<file path="config.mk">
export PLATFORM = asap7
export DESIGN_NAME = rvfi_retire_serializer_flat
export DESIGN_NICKNAME = d
export VERILOG_FILES = /design/src/rtl/rvfi_retire_serializer_if.sv /design/src/rtl/rvfi_retire_serializer.sv /design/src/flat_wrapper.sv
export SDC_FILE = /design/constraint.sdc
export NUM_CORES = 2
export LEC_CHECK = 0
export CAP_MARGIN = 20
export CORE_MARGIN = 0.5
export CORE_UTILIZATION = 65
export CORNER = WC
export CTS_CLUSTER_SIZE = 10
export DETAILED_ROUTE_END_ITERATION = 10
export DONT_BUFFER_PORTS = 1
export PLACE_DENSITY = 0.88
export SLEW_MARGIN = 20
export SYNTH_ARGS = -nofsm -noshare
export SYNTH_HDL_FRONTEND = slang
export SYNTH_SLANG_ARGS = --single-unit
</file>
<file path="constraint.sdc">
# times in ps, capacitances in fF
create_clock -name clock -period 1270 [get_ports clock]
set_input_delay 0 -clock clock [delete_from_list [all_inputs] [get_ports clock]]
set_output_delay 0 -clock clock [all_outputs]
set_load 0.5 [all_outputs]
</file>
<file path="src/rtl/rvfi_retire_serializer_if.sv">
// Bundle of the multi-channel RVFI retirement input and the single-channel output
// of rvfi_retire_serializer; master = core/consumer side, slave = serializer.
interface rvfi_retire_serializer_if #(
    parameter int NRET = 2,
    parameter int XLEN = 32
);
    logic [NRET-1:0]      in_valid;
    logic [64*NRET-1:0]   in_order;
    logic [32*NRET-1:0]   in_insn;
    logic [NRET-1:0]      in_trap;
    logic [NRET-1:0]      in_halt;
    logic [NRET-1:0]      in_intr;
    logic [XLEN*NRET-1:0] in_pc_rdata;
    logic [XLEN*NRET-1:0] in_pc_wdata;

    logic                 out_valid;
    logic                 out_ready;
    logic [63:0]          out_order;
    logic [31:0]          out_insn;
    logic                 out_trap;
    logic                 out_halt;
    logic                 out_intr;
    logic [XLEN-1:0]      out_pc_rdata;
    logic [XLEN-1:0]      out_pc_wdata;
    logic                 overflow;
    logic                 order_err;

    modport master (
        output in_valid, in_order, in_insn, in_trap, in_halt, in_intr,
               in_pc_rdata, in_pc_wdata, out_ready,
        input  out_valid, out_order, out_insn, out_trap, out_halt, out_intr,
               out_pc_rdata, out_pc_wdata, overflow, order_err
    );

    modport slave (
        input  in_valid, in_order, in_insn, in_trap, in_halt, in_intr,
               in_pc_rdata, in_pc_wdata, out_ready,
        output out_valid, out_order, out_insn, out_trap, out_halt, out_intr,
               out_pc_rdata, out_pc_wdata, overflow, order_err
    );
endinterface

</file>
<file path="src/rtl/rvfi_retire_serializer.sv">
// Serializes up to NRET RVFI retirements per cycle into a one-per-cycle stream via a FIFO.
// Optional order-continuity checker enabled by defining RVFI_SERIALIZER_ORDER_CHECK_EN.
module rvfi_retire_serializer #(
    parameter int NRET  = 2,
    parameter int XLEN  = 32,
    parameter int DEPTH = 8
) (
    input logic                    clock,
    input logic                    reset,
    rvfi_retire_serializer_if.slave bus
);
    localparam int PW = $clog2(DEPTH);
    localparam int CW = $clog2(DEPTH + 1);

    typedef struct packed {
        logic [63:0]     order;
        logic [31:0]     insn;
        logic            trap;
        logic            halt;
        logic            intr;
        logic [XLEN-1:0] pc_rdata;
        logic [XLEN-1:0] pc_wdata;
    } entry_t;

    entry_t        mem_q [DEPTH];
    entry_t        mem_d [DEPTH];
    logic [PW-1:0] wr_ptr_q, wr_ptr_d;
    logic [PW-1:0] rd_ptr_q, rd_ptr_d;
    logic [PW-1:0] slot;
    logic [CW-1:0] count_q, count_d;
    logic          overflow_q, overflow_d;
    logic [CW-1:0] npush;
    logic          accept;
    logic          pop;
    entry_t        head;

    function automatic logic [CW-1:0] popcount(input logic [NRET-1:0] v);
        logic [CW-1:0] n;
        n = '0;
        for (int k = 0; k < NRET; k++) n = n + CW'(v[k]);
        return n;
    endfunction

    // Acceptance uses the occupancy at the start of the cycle; a same-cycle pop frees nothing.
    always_comb begin
        npush  = popcount(bus.in_valid);
        accept = (CW'(DEPTH) - count_q) >= npush;
        head   = mem_q[rd_ptr_q];
        pop    = bus.out_valid && bus.out_ready;
    end

    // Valid channels pack into consecutive slots, lowest channel (oldest) first.
    always_comb begin
        mem_d    = mem_q;
        wr_ptr_d = wr_ptr_q;
        slot     = wr_ptr_q;
        if (accept && !reset) begin
            for (int k = 0; k < NRET; k++) begin
                if (bus.in_valid[k]) begin
                    mem_d[slot].order    = bus.in_order[64*k +: 64];
                    mem_d[slot].insn     = bus.in_insn[32*k +: 32];
                    mem_d[slot].trap     = bus.in_trap[k];
                    mem_d[slot].halt     = bus.in_halt[k];
                    mem_d[slot].intr     = bus.in_intr[k];
                    mem_d[slot].pc_rdata = bus.in_pc_rdata[XLEN*k +: XLEN];
                    mem_d[slot].pc_wdata = bus.in_pc_wdata[XLEN*k +: XLEN];
                    slot                 = slot + PW'(1);
                end
            end
            wr_ptr_d = slot;
        end
    end

    always_comb begin
        rd_ptr_d   = pop ? rd_ptr_q + PW'(1) : rd_ptr_q;
        count_d    = count_q + (accept ? npush : '0) - CW'(pop);
        overflow_d = overflow_q | !accept;
    end

    always_ff @(posedge clock) begin
        if (reset) begin
            wr_ptr_q   <= '0;
            rd_ptr_q   <= '0;
            count_q    <= '0;
            overflow_q <= 1'b0;
        end else begin
            wr_ptr_q   <= wr_ptr_d;
            rd_ptr_q   <= rd_ptr_d;
            count_q    <= count_d;
            overflow_q <= overflow_d;
        end
    end

    // FIFO storage carries no reset; occupancy alone decides what is live.
    always_ff @(posedge clock) begin
        mem_q <= mem_d;
    end

    assign bus.out_valid    = (count_q != '0) && !reset;
    assign bus.out_order    = head.order;
    assign bus.out_insn     = head.insn;
    assign bus.out_trap     = head.trap;
    assign bus.out_halt     = head.halt;
    assign bus.out_intr     = head.intr;
    assign bus.out_pc_rdata = head.pc_rdata;
    assign bus.out_pc_wdata = head.pc_wdata;
    assign bus.overflow     = overflow_q;

`ifdef RVFI_SERIALIZER_ORDER_CHECK_EN
    logic [63:0] exp_order_q, exp_order_d;
    logic        seen_q, seen_d;
    logic        order_err_q, order_err_d;

    // The first pop after reset only seeds the expected order.
    always_comb begin
        exp_order_d = exp_order_q;
        seen_d      = seen_q;
        order_err_d = order_err_q;
        if (pop) begin
            if (seen_q && (head.order != exp_order_q)) order_err_d = 1'b1;
            exp_order_d = head.order + 64'd1;
            seen_d      = 1'b1;
        end
    end

    always_ff @(posedge clock) begin
        if (reset) begin
            exp_order_q <= '0;
            seen_q      <= 1'b0;
            order_err_q <= 1'b0;
        end else begin
            exp_order_q <= exp_order_d;
            seen_q      <= seen_d;
            order_err_q <= order_err_d;
        end
    end

    assign bus.order_err = order_err_q;
`else
    assign bus.order_err = 1'b0;
`endif
endmodule
</file>
<file path="src/flat_wrapper.sv">
// flat-port wrapper written by rule: the top's interface ports become plain ports
module rvfi_retire_serializer_flat 
#(
    parameter int NRET  = 2,
    parameter int XLEN  = 32,
    parameter int DEPTH = 8
)
  (clock, reset, bus_in_valid, bus_in_order, bus_in_insn, bus_in_trap, bus_in_halt, bus_in_intr, bus_in_pc_rdata, bus_in_pc_wdata, bus_out_ready, bus_out_valid, bus_out_order, bus_out_insn, bus_out_trap, bus_out_halt, bus_out_intr, bus_out_pc_rdata, bus_out_pc_wdata, bus_overflow, bus_order_err);
  rvfi_retire_serializer_if #(.NRET(NRET), .XLEN(XLEN)) bus_i ();
  input logic clock;
  input logic reset;
  input wire logic [$bits(bus_i.in_valid)-1:0] bus_in_valid;
  input wire logic [$bits(bus_i.in_order)-1:0] bus_in_order;
  input wire logic [$bits(bus_i.in_insn)-1:0] bus_in_insn;
  input wire logic [$bits(bus_i.in_trap)-1:0] bus_in_trap;
  input wire logic [$bits(bus_i.in_halt)-1:0] bus_in_halt;
  input wire logic [$bits(bus_i.in_intr)-1:0] bus_in_intr;
  input wire logic [$bits(bus_i.in_pc_rdata)-1:0] bus_in_pc_rdata;
  input wire logic [$bits(bus_i.in_pc_wdata)-1:0] bus_in_pc_wdata;
  input wire logic [$bits(bus_i.out_ready)-1:0] bus_out_ready;
  output wire logic [$bits(bus_i.out_valid)-1:0] bus_out_valid;
  output wire logic [$bits(bus_i.out_order)-1:0] bus_out_order;
  output wire logic [$bits(bus_i.out_insn)-1:0] bus_out_insn;
  output wire logic [$bits(bus_i.out_trap)-1:0] bus_out_trap;
  output wire logic [$bits(bus_i.out_halt)-1:0] bus_out_halt;
  output wire logic [$bits(bus_i.out_intr)-1:0] bus_out_intr;
  output wire logic [$bits(bus_i.out_pc_rdata)-1:0] bus_out_pc_rdata;
  output wire logic [$bits(bus_i.out_pc_wdata)-1:0] bus_out_pc_wdata;
  output wire logic [$bits(bus_i.overflow)-1:0] bus_overflow;
  output wire logic [$bits(bus_i.order_err)-1:0] bus_order_err;
  assign bus_i.in_valid = bus_in_valid;
  assign bus_i.in_order = bus_in_order;
  assign bus_i.in_insn = bus_in_insn;
  assign bus_i.in_trap = bus_in_trap;
  assign bus_i.in_halt = bus_in_halt;
  assign bus_i.in_intr = bus_in_intr;
  assign bus_i.in_pc_rdata = bus_in_pc_rdata;
  assign bus_i.in_pc_wdata = bus_in_pc_wdata;
  assign bus_i.out_ready = bus_out_ready;
  assign bus_out_valid = bus_i.out_valid;
  assign bus_out_order = bus_i.out_order;
  assign bus_out_insn = bus_i.out_insn;
  assign bus_out_trap = bus_i.out_trap;
  assign bus_out_halt = bus_i.out_halt;
  assign bus_out_intr = bus_i.out_intr;
  assign bus_out_pc_rdata = bus_i.out_pc_rdata;
  assign bus_out_pc_wdata = bus_i.out_pc_wdata;
  assign bus_overflow = bus_i.overflow;
  assign bus_order_err = bus_i.order_err;
  rvfi_retire_serializer #(.NRET(NRET), .XLEN(XLEN), .DEPTH(DEPTH)) u_core (.clock(clock), .reset(reset), .bus(bus_i));
endmodule
</file>
==> results.rst <==
.. list-table::
   :header-rows: 1

   * - Metric
     - Value
   * - Simple-gate area share of the yosys netlist
     - under 10%
   * - Initial cell density of the core
     - between 60% and 70%
   * - Violations in the final reports
     - slew limit
   * - Number of nets in the finished design
     - roughly 11,000
   * - Layer with the highest usage after global routing
     - M3
   * - Critical Path Start Type
     - flop
   * - Ratio of cells with drive above 1 in the final layout
     - 41.8%
   * - Switching power total
     - roughly 1.8 mW
   * - Max rail drop VDD
     - approximately 2.1 mV
   * - Cell depth of the worst flop-to-flop path
     - 10
   * - Clock sink count
     - around 1,300
   * - Placeable core region
     - about 1700 um2
   * - Global-route wire length before repair
     - around 47 mm
   * - M2 Track Usage GR
     - 42.4%
   * - Flop2flop setup slack
     - ~220 ps
   * - Most common cell after layout, fill and taps aside
     - BUFx2
   * - Total grt overflow
     - 0
   * - Number of instances resized during post-cts repair
     - 0
   * - Cell area after placement
     - 983 um2
   * - Reg2reg start
     - u_core.wr_ptr_q[2]
   * - Number of core rows
     - 153
   * - Total iterations of the first detailed-routing run
     - 7
   * - Post-synthesis xor/xnor area fraction
     - less than 1%
   * - Maximum level of the CTS H-tree
     - 4
   * - Final Core Density
     - between 70% and 80%
   * - IO Pins
     - slightly below 500
   * - Final max-slew violation count
     - 76
   * - Maximum fanout encountered on the critical timing path
     - 85
   * - Fmax
     - between 900 and 1000 MHz
   * - Sequential fraction of the synthesis area
     - 34.3%
   * - Worst EP arrival
     - ~1200 ps
   * - Hold path depth
     - 5
   * - Most used cell, CP
     - BUFx2
   * - Fin crit period
     - 1050 ps
   * - Dominant synthesized flop cell
     - DFFHQNx1
   * - Setup total negative slack
     - 0 ps
   * - Final period util
     - 82.7%
   * - Yosys Warn Count
     - 1
   * - Die height
     - 42.5 um
   * - Synthesized-area fraction occupied by ao, oa, aoi and oai cells
     - between 30% and 40%
   * - Global-route track usage on M3
     - a little over two fifths
   * - Hold slack final
     - between 10 and 15 ps
   * - Max-slew headroom at the worst pin
     - -8.95%
   * - Count of cell types in the netlist
     - 35
   * - Area added between synthesis and finish
     - 14.7%
   * - Slowest library cell on the worst path
     - DFFHQNx3
   * - Crit path cell chain
     - INVx6 > NOR2x1 > BUFx5 > OA21x2 > BUFx6f > BUFx16f > AO22x1 > BUFx2 > AO32x1 > BUFx2
   * - DR WL/cell
     - approximately 4 um
   * - Total number of vias
     - between 100k and 150k
   * - Logic pwr share
     - 40.4%
   * - TritonCTS buffer count
     - 149
   * - Cell chosen for the clock root
     - BUFx8
   * - Leakage power total
     - between 15,000 and 20,000 nW
   * - Number of antenna diodes
     - 0
   * - Floorplan die width
     - approximately 42 um
   * - Count of maximum capacitance violations
     - 0
   * - Number of DRC markers in iteration 0
     - between 5,000 and 6,000
   * - Average instance area after synthesis
     - around 0.13 um2
   * - Instance count of the mapped netlist
     - 8,914
   * - Most used cells in the layout excluding fill and tap cells
     - 3,342 x BUFx2, 1,311 x DFFHQNx1, 1,143 x AO32x1, 985 x INVx1, 493 x NAND2x1
   * - Via count of the first global-routing pass
     - 83,800
   * - End point of the worst hold path
     - u_core.mem_q[892]
   * - M4 Track Usage GR
     - 8.16%
   * - Average vias per placed instance
     - ~10
   * - Worst path required time
     - 1422 ps
   * - Slew at the pin closest to its max-slew limit
     - 349 ps
   * - Share of total power consumed by net switching
     - approximately a third
   * - Internal power summed over all cells
     - roughly 3.6 mW
   * - Total of flip-flops plus latches after synthesis
     - about 1,300
   * - Antenna-violating nets left
     - 0
   * - Startpoint of the most critical hold path
     - bus_in_valid[0]
   * - FFs w/ async S/R, synth
     - 0%
   * - Buffers on Ports
     - 0
   * - Half-perimeter wire length after placement
     - between 15 and 20 mm
   * - Clock buffer depth
     - 3
   * - Final design instance area without fill
     - 1280 um2
   * - Largest stage delay on the critical path
     - 179 ps
   * - Number of endpoints failing setup at the final stage
     - 0
   * - Proportion of power drawn by flip-flops and latches
     - 39.4%
   * - Cell area after technology mapping
     - 1120 um2
   * - Worst Setup End Kind
     - flop
   * - Clock latency of the later-clocked register in the worst-skew pair
     - between 150 and 200 ps
   * - TritonCTS clock tree
     - built
   * - Clock-pin slew on the worst setup and hold paths
     - ~18 ps
   * - GRT Overall Usage
     - 20.6%
   * - Setup repair after global routing missed its margin
     - false
   * - Combinational family with the most area after synthesis
     - compound AO/OA/AOI/OAI gates
   * - Status
     - finished, violations left
   * - Power density over cell area
     - between 4000 and 5000 nW/um2
   * - Routed wire length
     - between 40 and 50 mm
   * - Adder-cell area share of the yosys netlist
     - less than 1%
   * - Die ar.
     - 1810 um2
   * - Gp weighted congestion
     - around 0.57
   * - Critical path type
     - reg -> reg
   * - DRC violation count after routing
     - 0
   * - Maximum number of pins on one net before global-route repair
     - around 130
   * - Synthesized Nets
     - between 9,000 and 10,000
   * - Kind of path behind the tightest hold check
     - in -> reg
   * - Clock network fraction of total power
     - between 20% and 30%
   * - Capture instance of the worst register-to-register path
     - u_core.mem_q[531]
   * - Maximum clock skew at final layout
     - between 20 and 25 ps
   * - Hold Fails Final Rpt
     - 0
worst max-delay path: cells and delay by family, from the launching register on:
family,cells,cell delay [ps]
AO/OA/AOI/OAI,3,247
buffers and inverters,6,470
flip-flops,1,179
AND/OR/NAND/NOR,1,51
logic make-up after synthesis:
| logic type | Yosys count |
|---|---|
| flip-flops | 1315 |
| AND/OR/NAND/NOR | 872 |
| AO/OA/AOI/OAI | 3616 |
| other | 1 |
| adder cells (fa/ha/maj) | 1 |
| buffers and inverters | 3099 |
| XOR/XNOR | 10 |
metal layers:
| layer | routed length, um | up-vias | share of wire (%) |
|---|---|---|---|
| M7 | 208 | - | 0.48 |
| M2 | 8270 | 52500 | 19 |
| M6 | 254 | 87 | 0.58 |
| M3 | 19900 | 19300 | 46 |
| M5 | 5430 | 377 | 12 |
| M1 | - | 34800 | - |
| M4 | 9570 | 6221 | 22 |
flip-flops by register name, indices dropped and copies added, names as in the netlist:
signal,count
u_core.bus.overflow,1
u_core.count_q,4
u_core.mem_q,1304
u_core.rd_ptr_q,3
u_core.wr_ptr_q,3
power by group through the flow:
stage | clock (mW) | sequential [mW] | combinational (mW)
floorplan | 0 | 2.09 | 1.72
global placement | 0 | 2.11 | 1.45
detailed placement | 0 | 2.12 | 1.48
CTS | 1.06 | 2.10 | 1.73
global route | 1.11 | 2.16 | 2.22
finish | 1.10 | 2.15 | 2.21
final cells by class:
class,count,area (um2)
clock buffers,157,48.8
clock inverters,14,4.55
fillers,4443,427
inverters,993,43.8
multi-input cells,4499,524
flip-flops and latches,1315,384
well taps,383,11.2
tie cells,1,0.0437
repair buffers,3498,268
Yosys cell counts, types with 172 or more instances:
library cell	count	area, um2
AO21x1	329	28.8
BUFx2	1653	121
AO32x1	1143	133
NOR2x1	172	15.0
NAND2x1	493	43.1
INVx1	989	43.3
OAI22x1	489	71.3
BUFx3	387	33.9
AOI22x1	489	71.3
AO22x1	489	64.2
OA211x2	492	57.4
DFFHQNx1	1315	383
metrics by stage:
step	setup WS, ps	instances	power (mW)
3_3_place_gp	363	7359	3.56
6_report	220	10900	5.46
4_1_cts	314	9051	4.89
2_1_floorplan	762	8914	3.80
3_5_place_dp	351	7370	3.60
5_1_grt	239	10900	5.49
how the worst max path moves through the flow:
stage,start,endpoint,slack (ps),cells past startpoint
global route,u_core.rd_ptr_q[0],bus_out_pc_rdata[13],239,7
floorplan,u_core.wr_ptr_q[0],u_core.mem_q[489],762,10
detailed placement,u_core.wr_ptr_q[2],u_core.mem_q[1018],351,7
CTS,u_core.wr_ptr_q[2],u_core.mem_q[77],314,8
finish,u_core.wr_ptr_q[2],u_core.mem_q[531],220,10
global placement,u_core.wr_ptr_q[2],u_core.mem_q[1012],363,7
what timing repair did:
item	CTS	global route
setup buffers	0	0
hold buffers	1510	1783
endpoints found under the setup margin	0	0
hold endpoints to repair	1315	1315
(Power assumes the default switching activity.)
